===== src/rtl/add_not_unit_if.sv =====
// Operand/result bundle for the registered add/complement unit.
// The master drives operands and op; the slave returns registered results.
interface add_not_unit_if #(
   parameter int WIDTH = 32
);
   logic             in_valid;
   logic [1:0]       op;
   logic [WIDTH-1:0] Ra;
   logic [WIDTH-1:0] Rb;
   logic             cin;
   logic [WIDTH-1:0] Rz;
   logic             cout;
   logic             out_valid;

   modport master (
      output in_valid, op, Ra, Rb, cin,
      input  Rz, cout, out_valid
   );

   modport slave (
      input  in_valid, op, Ra, Rb, cin,
      output Rz, cout, out_valid
   );
endinterface


===== src/rtl/add_not_unit.sv =====
// Registered add/complement unit: ADD, NOT, NEG and SUB share one carry-lookahead
// adder whose operands are pre-conditioned by a complement stage; one-cycle latency.
module add_not_unit #(
   parameter int WIDTH = 32
) (
   input  logic         clk,
   input  logic         clr,
   add_not_unit_if.slave bus
);

   typedef enum logic [1:0] {
      OP_ADD = 2'b00,
      OP_NOT = 2'b01,
      OP_NEG = 2'b10,
      OP_SUB = 2'b11
   } op_e;

   localparam int NGRP = WIDTH / 4;

   logic [WIDTH-1:0] add_a;
   logic [WIDTH-1:0] add_b;
   logic             add_cin;
   logic [WIDTH-1:0] add_sum;
   logic [NGRP:0]    grp_c;

   logic [WIDTH-1:0] rz_q, rz_d;
   logic             cout_q, cout_d;
   logic             out_valid_q, out_valid_d;

   // Operand conditioning: NOT/NEG are ~Ra (+0 or +1) with Rb forced to zero,
   // so Rb never reaches the adder for those ops.
   always_comb begin
      add_a   = bus.Ra;
      add_b   = bus.Rb;
      add_cin = bus.cin;
      unique case (op_e'(bus.op))
         OP_ADD: begin
            add_a   = bus.Ra;
            add_b   = bus.Rb;
            add_cin = bus.cin;
         end
         OP_NOT: begin
            add_a   = ~bus.Ra;
            add_b   = '0;
            add_cin = 1'b0;
         end
         OP_NEG: begin
            add_a   = ~bus.Ra;
            add_b   = '0;
            add_cin = 1'b1;
         end
         OP_SUB: begin
            add_a   = bus.Ra;
            add_b   = ~bus.Rb;
            add_cin = 1'b1;
         end
         default: ;
      endcase
   end

   assign grp_c[0] = add_cin;

   // Eight 4-bit lookahead groups; group carries ripple from one to the next.
   for (genvar g = 0; g < NGRP; g++) begin : g_cla
      logic [3:0] gg;
      logic [3:0] pp;
      logic [4:0] c;

      assign gg   = add_a[4*g +: 4] & add_b[4*g +: 4];
      assign pp   = add_a[4*g +: 4] ^ add_b[4*g +: 4];
      assign c[0] = grp_c[g];
      assign c[1] = gg[0] | (pp[0] & c[0]);
      assign c[2] = gg[1] | (pp[1] & gg[0]) | (pp[1] & pp[0] & c[0]);
      assign c[3] = gg[2] | (pp[2] & gg[1]) | (pp[2] & pp[1] & gg[0])
                  | (pp[2] & pp[1] & pp[0] & c[0]);
      assign c[4] = gg[3] | (pp[3] & gg[2]) | (pp[3] & pp[2] & gg[1])
                  | (pp[3] & pp[2] & pp[1] & gg[0])
                  | (pp[3] & pp[2] & pp[1] & pp[0] & c[0]);

      assign add_sum[4*g +: 4] = pp ^ c[3:0];
      assign grp_c[g+1]        = c[4];
   end

   // Invalid cycles hold the last result; only the valid flag follows the input.
   always_comb begin
      rz_d        = rz_q;
      cout_d      = cout_q;
      out_valid_d = bus.in_valid;
      if (bus.in_valid) begin
         rz_d   = add_sum;
         cout_d = grp_c[NGRP];
      end
   end

   // NOTE: state registers use non-blocking assignments so every flop samples
   // pre-edge values; reset is asynchronous and clears outputs without a clock.
   always_ff @(posedge clk or negedge clr) begin
      if (!clr) begin
         rz_q        <= '0;
         cout_q      <= 1'b0;
         out_valid_q <= 1'b0;
      end else begin
         rz_q        <= rz_d;
         cout_q      <= cout_d;
         out_valid_q <= out_valid_d;
      end
   end

   assign bus.Rz        = rz_q;
   assign bus.cout      = cout_q;
   assign bus.out_valid = out_valid_q;

endmodule


===== src/flat_wrapper.sv =====
// flat-port wrapper written by rule: the top's interface ports become plain ports
module add_not_unit_flat 
#(
   parameter int WIDTH = 32
)
  (clk, clr, bus_in_valid, bus_op, bus_Ra, bus_Rb, bus_cin, bus_Rz, bus_cout, bus_out_valid);
  add_not_unit_if #(.WIDTH(WIDTH)) bus_i ();
  input  logic clk;
  input  logic clr;
  input wire logic [$bits(bus_i.in_valid)-1:0] bus_in_valid;
  input wire logic [$bits(bus_i.op)-1:0] bus_op;
  input wire logic [$bits(bus_i.Ra)-1:0] bus_Ra;
  input wire logic [$bits(bus_i.Rb)-1:0] bus_Rb;
  input wire logic [$bits(bus_i.cin)-1:0] bus_cin;
  output wire logic [$bits(bus_i.Rz)-1:0] bus_Rz;
  output wire logic [$bits(bus_i.cout)-1:0] bus_cout;
  output wire logic [$bits(bus_i.out_valid)-1:0] bus_out_valid;
  assign bus_i.in_valid = bus_in_valid;
  assign bus_i.op = bus_op;
  assign bus_i.Ra = bus_Ra;
  assign bus_i.Rb = bus_Rb;
  assign bus_i.cin = bus_cin;
  assign bus_Rz = bus_i.Rz;
  assign bus_cout = bus_i.cout;
  assign bus_out_valid = bus_i.out_valid;
  add_not_unit #(.WIDTH(WIDTH)) u_core (.clk(clk), .clr(clr), .bus(bus_i));
endmodule

===== config.mk =====
export PLATFORM = ihp-sg13g2
export DESIGN_NAME = add_not_unit_flat
export DESIGN_NICKNAME = d
export VERILOG_FILES = /design/src/rtl/add_not_unit_if.sv /design/src/rtl/add_not_unit.sv /design/src/flat_wrapper.sv
export SDC_FILE = /design/constraint.sdc
export NUM_CORES = 1
export LEC_CHECK = 0
export BUFFER_PORTS_ARGS = -buffer_cell sg13g2_buf_4
export CAP_MARGIN = 20
export CORE_ASPECT_RATIO = 1.75
export CORE_MARGIN = 17
export CORE_UTILIZATION = 55
export DETAILED_ROUTE_END_ITERATION = 10
export PLACE_DENSITY = 0.88
export SLEW_MARGIN = 20
export SYNTH_ARGS = -nofsm -noshare
export SYNTH_HDL_FRONTEND = slang
export SYNTH_SLANG_ARGS = --single-unit

===== constraint.sdc =====
create_clock -name clk -period 4.78 [get_ports clk]
set_clock_uncertainty 0.1 [all_clocks]
set_input_delay 0.239 -clock clk [delete_from_list [all_inputs] [get_ports clk]]
set_output_delay 0.239 -clock clk [all_outputs]
set_load 0.05 [all_outputs]

Word-level counts from Yosys, hierarchy flattened. Index checks and enable logic that the tools add are counted.

Bits of input ports: 70. Bits in registers: 34.

Bitwise operators: 234. Equal/unequal tests: 3. Reduce and logical (&&, ||, !) cells: 4. Mux-type cells: 3.

Operators with widths (number): AND 1 bit (128); one-hot mux 32 bit (3 select lines) (1); OR 1 bit (80); NOT 32 bit (2); one-hot mux 32 bit (2 select lines) (1); XOR 4 bit (16); AND 4 bit (8); OR reduction 2 bit (3); equality test 2 bit, second input constant (2); one-hot mux 1 bit (3 select lines) (1); equality test 2 x 1 -> 1 bit, second input constant (1); logical NOT 2 bit (1).

Depth between registers and ports, before layout. Gate-level depths: netlist (run 1).

Depth in word-level cells: 24. Gate-level depth with buffers: 18.

Least setup slack after synthesis (run 1). No wires, ideal clock.

Path kind: input port to flip-flop. Start point: input port bus_op[1]. End point: register u_core.rz_q[22], in the netlist u_core.bus.Rz[22]. Stages on the path: 16. Arrival time: 2.160 ns. Path slack: 2.402 ns. Setup time: 0.118 ns. Cells stage by stage: buf_16 and2_1 buf_2 mux2_1 a221oi_1 a221oi_1 a21oi_2 a21oi_2 a21oi_1 or4_1 buf_4 a221oi_1 a22oi_1 a221oi_1 xnor2_1 mux2_1.

Longest elaborated chain between the ends: 20. Elaborated cells on any way between the ends: 83.

Ends and longest elaborated chain: start, declared (line flat_wrapper.sv:11) `input wire logic [$bits(bus_i.op)-1:0] bus_op;`; equality test 2 x 1 -> 1 bit (tied with other cells) (line add_not_unit.sv:36) `unique case (op_e'(bus.op))`; OR reduction 2 bit (no line); one-hot mux 32 bit (3 select lines) / one-hot mux 32 bit (2 select lines) (equally long branches) (line add_not_unit.sv:36); XOR 4 bit / AND 4 bit (equally long branches) (line add_not_unit.sv:70, add_not_unit.sv:69); AND 1 bit (on tied branches) (line add_not_unit.sv:76, add_not_unit.sv:77, add_not_unit.sv:78); OR 1 bit (tied with other cells) (2 in series) (line add_not_unit.sv:76) `assign c[4] = gg[3] | (pp[3] & gg[2]) | (pp[3] & pp[2] & gg[1])`; OR 1 bit / AND 1 bit (equally long branches) (line add_not_unit.sv:77, add_not_unit.sv:78); OR 1 bit (line add_not_unit.sv:78) `| (pp[3] & pp[2] & pp[1] & pp[0] & c[0]);`; [3 not listed]; OR 1 bit (line add_not_unit.sv:78); AND 1 bit (line add_not_unit.sv:78); OR 1 bit (line add_not_unit.sv:78); AND 1 bit (line add_not_unit.sv:78); OR 1 bit (line add_not_unit.sv:78); AND 1 bit (line add_not_unit.sv:73) `assign c[2] = gg[1] | (pp[1] & gg[0]) | (pp[1] & pp[0] & c[0]);`; OR 1 bit (line add_not_unit.sv:73); XOR 4 bit (*) (line add_not_unit.sv:80) `assign add_sum[4*g +: 4] = pp ^ c[3:0];`; end signal, assigned (line add_not_unit.sv:103) `rz_q <= rz_d;`; end, declared (line add_not_unit.sv:26) `logic [WIDTH-1:0] rz_q, rz_d;`.

Mark *: on every way between the ends. The rest lies on a longest branch, timed or not. A chain may end at the register's enable or synchronous reset.

Worst setup path in the final report (run 1).
Start point: input port bus_op[0]. End point: register u_core.rz_q[28], in the netlist u_core.bus.Rz[28].

Longest elaborated chain between the ends: 22. Elaborated cells on any way between the ends: 103.

Ends and longest elaborated chain (line): equality test 2 x 1 -> 1 bit (tied with other cells) (add_not_unit.sv:36); OR reduction 2 bit (no line); one-hot mux 32 bit (3 select lines) / one-hot mux 32 bit (2 select lines) (equally long branches) (add_not_unit.sv:36); XOR 4 bit / AND 4 bit (equally long branches) (add_not_unit.sv:70, add_not_unit.sv:69); AND 1 bit (on tied branches) (add_not_unit.sv:76, add_not_unit.sv:77, add_not_unit.sv:78); OR 1 bit (tied with other cells) (2 in series) (add_not_unit.sv:76); OR 1 bit / AND 1 bit (equally long branches) (add_not_unit.sv:77, add_not_unit.sv:78); OR 1 bit (add_not_unit.sv:78); [5 not listed]; OR 1 bit (add_not_unit.sv:78); AND 1 bit (add_not_unit.sv:78); OR 1 bit (add_not_unit.sv:78); AND 1 bit (add_not_unit.sv:78); OR 1 bit (add_not_unit.sv:78); AND 1 bit (add_not_unit.sv:78); OR 1 bit (add_not_unit.sv:78); XOR 4 bit (*) (add_not_unit.sv:80).

Marked as above.

==> results.toml, run 1 <==
[cts]
postCtsSetupRepairBufs = 0
root_buffer = "buf_8"
htreeDepth = 3
clock_latency_ps = 170
ctsHoldBuffers = 0
cts_tree = "done"
clockBufferDepth = 2
cts_resized = 0
cts_made_buffers = 9
cts_num_sinks = 34
clk_pin_slew_ps = 30

[yosys]
ys_top_cells_by_area = "dfrbpq_1, xnor2_1, o21ai_1, a21oi_1, mux2_1"
ys_seq_area_share_pct = 18.9
synth.most_common_cell = "nor2_1"
synth_flop_cell = "dfrbpq_1"
netlist_instances = 754
synth_top_cell_by_area = "dfrbpq_1"
yosysTopAreaCellShare_pct = 18.9
synth_area_per_cell_um2 = 11.7
synthesis.nets = 824
ys_seq_elements = 34
synth_area_mm2 = 0.00881
yosys.cell_types.count = 33
synthTopCellsByCount = "nor2_1, o21ai_1, a21oi_1"
yosysWarnings = 1

[global_routing]
grt_util_all_layers_pct = 11.5
grt_pass1_vias = 5382
grt_pass1_wl_um = 34700
grt_max_degree = 9
grt-ovfl-total = 0
antenna_found_initial = 0

[final_layout]
num_antenna_cells = 0
nets = 918
fin_cells = 852
synthToLayoutAreaGrowth_pct = 17.0
drive_gt1_share_pct = 13.8
final_area_mm2 = 0.0103

[run_status]
status = "complete, no violations"

[power_and_ir_drop]
sequentialPowerShare_pct = 39.4
ir_drop_mv = 1.75
comb_power_share_pct = 42.1
p_per_area_mw_per_mm2 = 121
p_int_w = 0.000823
p_leak_nw = 385
switchingPower_w = 0.000425
p_sw_share_pct = 34.0
power.clock.fraction_pct = 18.5

[floorplanning]
die-area_mm2 = 0.0261
num_tap_cells = 0
die_x_um = 130
initial_utilization_pct = 57.0
core.rowCount = 43
fp.dieH_um = 201
ios = 104
design.core.area_mm2 = 0.0154

[route]
wirelength_um = 21700
avgRoutedWirePerCell_um = 25.5
num_vias = 5788
firstDrtPassIters = 5
drt_iter0_drc = 731
via_per_inst = 6.79
ant_nets = 0
drc = 0

[timing]
hold_viol_final = 0
drv_fanout = 0
finalCritPeriodShare_pct = 66.2
slew_violations = 0
rsz0062_at_grt = "false"
worst_slew_pin_slew_ps = 452
max_slew_margin_pct = 82.0
fin_crit_ps = 3170
setup_viol = 0
max_freq_ghz = 0.316
final.setup.tns_ps = 0

[worst_setup_path]
endpoint_kind = "flip-flop"
crit_arrival_ps = 3120
critical_path_class = "in2reg"
required_ps = 4740
path_max_fanout = 7
start_kind = "input pin"

[placement]
port_buffers = 103
placed_area_mm2 = 0.0101
place_inst = 837
gp_congestion = 0.556
dpl.hpwl_um = 17800

[hold_path]
hold_class = "in2reg"

[flow_run]
maxCapViolations = 0
==> state kept, by name, indices dropped and copies added, names as in the netlist <==
register and cells:
u_core.bus.out_valid 1, u_core.bus.Rz 32, u_core.bus.cout 1
==> placed cells by master, fill, tap and decap left out <==
master | Yosys | layout
and3_1 | 5 | 5
nor4_1 | 8 | 8
a21o_1 | 20 | 20
nand4_1 | 7 | 7
and2_1 | 14 | 14
buf_1 | 69 | 63
mux2_1 | 35 | 35
a221oi_1 | 27 | 27
a21oi_2 | 4 | 4
a22oi_1 | 26 | 26
or3_1 | 3 | 3
inv_1 | 37 | 43
o21ai_1 | 78 | 78
nor2_1 | 85 | 85
buf_8 | 2 | 9
and4_1 | 3 | 3
xnor2_1 | 56 | 56
buf_4 | 2 | 103
xor2_1 | 6 | 6
or4_1 | 1 | 1
nor2b_1 | 20 | 20
nand3b_1 | 3 | 3
nand2_2 | 1 | 1
nor3_1 | 21 | 21
a21oi_1 | 75 | 75
nand3_1 | 18 | 18
nand2b_1 | 16 | 16
nand2_1 | 54 | 54
or2_1 | 13 | 13
nor4_2 | 1 | 1
dfrbpq_1 | 34 | 34
==> worst paths after layout <==
path                                        start                   end  slack [ps]  cells past startpoint
worst max-delay path                    bus_op[0]     u_core.bus.Rz[28]        1610                     17
worst min-delay path                 bus_in_valid  u_core.bus.out_valid         100                      1
worst max register to register  u_core.bus.Rz[21]     u_core.bus.Rz[21]        4190                      2
worst min register to register   u_core.bus.Rz[1]      u_core.bus.Rz[1]         190                      2
max in group asynchronous                     clr     u_core.bus.Rz[16]        3800                      3
min in group asynchronous                     clr     u_core.bus.Rz[13]         170                      1
==> stage by stage <==
step	hold WS, ps	power (W)	utilization, %	setup slack (ps)
floorplan	171	0.000836	-	2400
global placement	184	0.00100	65.1	1570
detailed placement	186	0.00102	65.1	1460
CTS	85.1	0.00125	66.7	1650
global route	81.0	0.00131	66.7	1390
finish	96.4	0.00125	66.7	1610
==> per-layer routing <==
layer	wire length (um)	track usage (%)	part of all wire [%]	vias to the layer above
Metal5	0	0	0	-
Metal4	2230	1.32	10	0
Metal3	8610	15.4	40	360
Metal2	10900	32.1	50	2603
Metal1	-	-	-	2825
==> layout make-up <==
type,instances,area [um2]
clock buffers,9,212
clock inverters,6,32.7
fillers,823,5150
inverters,37,201
multi-input cells,600,6240
flip-flops and latches,34,1670
repair buffers,166,1950
==> critical path: stages <==
cell      delay [ps]
buf_4             70
buf_1            120
buf_1            130
nor2_1           250
buf_1            220
mux2_1           150
a221oi_1          80
a221oi_1         300
a21oi_2          250
a21oi_2          140
nand3_1          300
nand2_1          170
o21ai_1          150
a21o_1           160
a221oi_1         170
xnor2_1          130
mux2_1           100
==> power by group through the flow <==
stage               Clock, W  Combinational (W)  Sequential (W)
global route        0.000247           0.000562        0.000498
global placement           0           0.000508        0.000494
detailed placement         0           0.000521        0.000495
finish              0.000231           0.000525        0.000492
floorplan                  0           0.000239        0.000597
CTS                 0.000235           0.000524        0.000493
==> logic make-up (layout without fill, tap and decap cells) <==
family	count (synthesis)	in the layout	synth area share (%)
and+or+nand+nor	273	273	26.4
buffers and inverters	120	218	10.3
xor gates and xnor gates	62	62	10.2
AOI/OAI and AO/OA	230	230	27.0
DFF	34	34	18.9
muxes	35	35	7.21
(Power assumes the default switching activity.)
==> inputs of run 2 (changes only) <==
Clock period 4.78 ns to 3 ns, I/O delays scaled along.
==> run 2 against run 1 <==
Compared with the run above:
- register-to-register slack got worse by 1800 ps
- global-route usage decreased by 0.16 points
- non-clock buffer count increased by 10
- flip-flop and latch count unchanged
- design area increased by 0.81%
- sequential power increased by 59%
- total power increased by 59%
- clock power increased by 58%
- largest cell class unchanged
- largest power group unchanged
- highest routed layer unchanged
==> results.toml, run 2 (synthesis gave the netlist of run 1 again) <==
[floorplanning]
fp.dieH_um = 201
design.core.area_mm2 = 0.0154
initial_utilization_pct = 57.0
core.rowCount = 43
num_tap_cells = 0
ios = 104
die_x_um = 130
die-area_mm2 = 0.0261

[flow_run]
maxCapViolations = 0

[timing]
max_slew_margin_pct = 83.3
drv_fanout = 0
hold_viol_final = 0
final.setup.tns_ps = 0
max_freq_ghz = 0.388
rsz0062_at_grt = "false"
fin_crit_ps = 2580
setup_viol = 0
worst_slew_pin_slew_ps = 419
slew_violations = 0
finalCritPeriodShare_pct = 85.8

[worst_setup_path]
required_ps = 2950
path_max_fanout = 8
critical_path_class = "in2reg"
start_kind = "input pin"
crit_arrival_ps = 2530
endpoint_kind = "flip-flop"

[power_and_ir_drop]
p_leak_nw = 388
p_per_area_mw_per_mm2 = 191
ir_drop_mv = 1.93

[route]
wirelength_um = 21500
firstDrtPassIters = 5
drc = 0
drt_iter0_drc = 623
avgRoutedWirePerCell_um = 25.0
ant_nets = 0
via_per_inst = 6.79
num_vias = 5857

[final_layout]
drive_gt1_share_pct = 13.8
num_antenna_cells = 0
nets = 928
final_common_cell = "buf_4"
post-route-util_pct = 67.2
final_cell_mix = "buf_4, nor2_1, o21ai_1"
final_area_mm2 = 0.0104
fin_cells = 862
fillers = 788
largest_reg_flops = 32
synthToLayoutAreaGrowth_pct = 17.9

[cts]
clock_latency_ps = 170
clockBufferDepth = 2
cts_num_sinks = 34
cts_resized = 0
clk_pin_slew_ps = 30
cts_tree = "done"
ctsHoldBuffers = 1
root_buffer = "buf_8"
postCtsSetupRepairBufs = 0
htreeDepth = 3
cts_made_buffers = 9

[placement]
place_inst = 846
gp_congestion = 0.529
dpl.hpwl_um = 17800
placed_area_mm2 = 0.0101
port_buffers = 103

[global_routing]
grt-ovfl-total = 0
grt_pass1_wl_um = 34100
grt_pass1_vias = 5376
antenna_found_initial = 0
grt_util_all_layers_pct = 11.3
grt_max_degree = 9

[hold_path]
hold_class = "in2async"

[run_status]
status = "complete, no violations"
## run 2: changes by cell type in the layout (fill, tap and decap cells not counted)
cell / change
buf_1: +8
buf_2: +1
dlygate4sd3_1: +1
## run 2: cell type report
| class | count | area, um2 | area share [%] |
|---|---|---|---|
| Sequential cell | 34 | 1670 | 16.0 |
| Multi-Input combinational cell | 600 | 6240 | 60.1 |
| Clock inverter | 6 | 32.7 | 0.314 |
| Clock buffer | 9 | 212 | 2.04 |
| Inverter | 37 | 201 | 1.94 |
| Timing Repair Buffer | 176 | 2040 | 19.6 |
## run 2: layer usage
| metal | track usage [%] | routed length [um] | vias up |
|---|---|---|---|
| Metal1 | - | - | 2857 |
| Metal2 | 32.6 | 10900 | 2601 |
| Metal3 | 14.8 | 8500 | 399 |
| Metal4 | 0.799 | 2160 | 0 |
| Metal5 | 0 | 0 | - |
## run 2: metrics by stage
stage                     hold slack [ps]  setup WS, ps  power, W
final                                 109           425   0.00199
after global routing                 98.6           196   0.00208
after CTS                             102           480   0.00199
after detailed placement              178           293   0.00162
after global placement                176           337   0.00160
after floorplan                      82.2           711   0.00133
## run 2: worst paths after layout
| check | startpoint | to | slack [ps] | cells past startpoint |
|---|---|---|---|---|
| worst max-delay path | bus_op[0] | u_core.bus.Rz[21] | 420 | 15 |
| worst max register to register | u_core.bus.Rz[21] | u_core.bus.Rz[21] | 2400 | 2 |
| worst min register to register | u_core.bus.Rz[1] | u_core.bus.Rz[1] | 200 | 2 |
| max in group asynchronous | clr | u_core.bus.Rz[18] | 2270 | 3 |
| worst min-delay path | clr | u_core.bus.Rz[1] | 110 | 1 |
| min in group clk | bus_Ra[30] | u_core.bus.Rz[30] | 120 | 3 |
## run 2: power breakdown
part           internal [W]  switching, W
registers          0.000743     0.0000417
clock network      0.000226      0.000139
logic              0.000345      0.000493
total               0.00131      0.000673
## run 2: critical path, cell delays in order
cell and delay (ps):
buf_4 80, buf_1 160, or3_1 150, a21o_1 120
nand4_1 120, a221oi_1 280, a21oi_2 250, a21oi_2 140
a21oi_1 90, or4_1 280, o21ai_1 180, o21ai_1 120
mux2_1 160, o21ai_1 110, and3_1 140
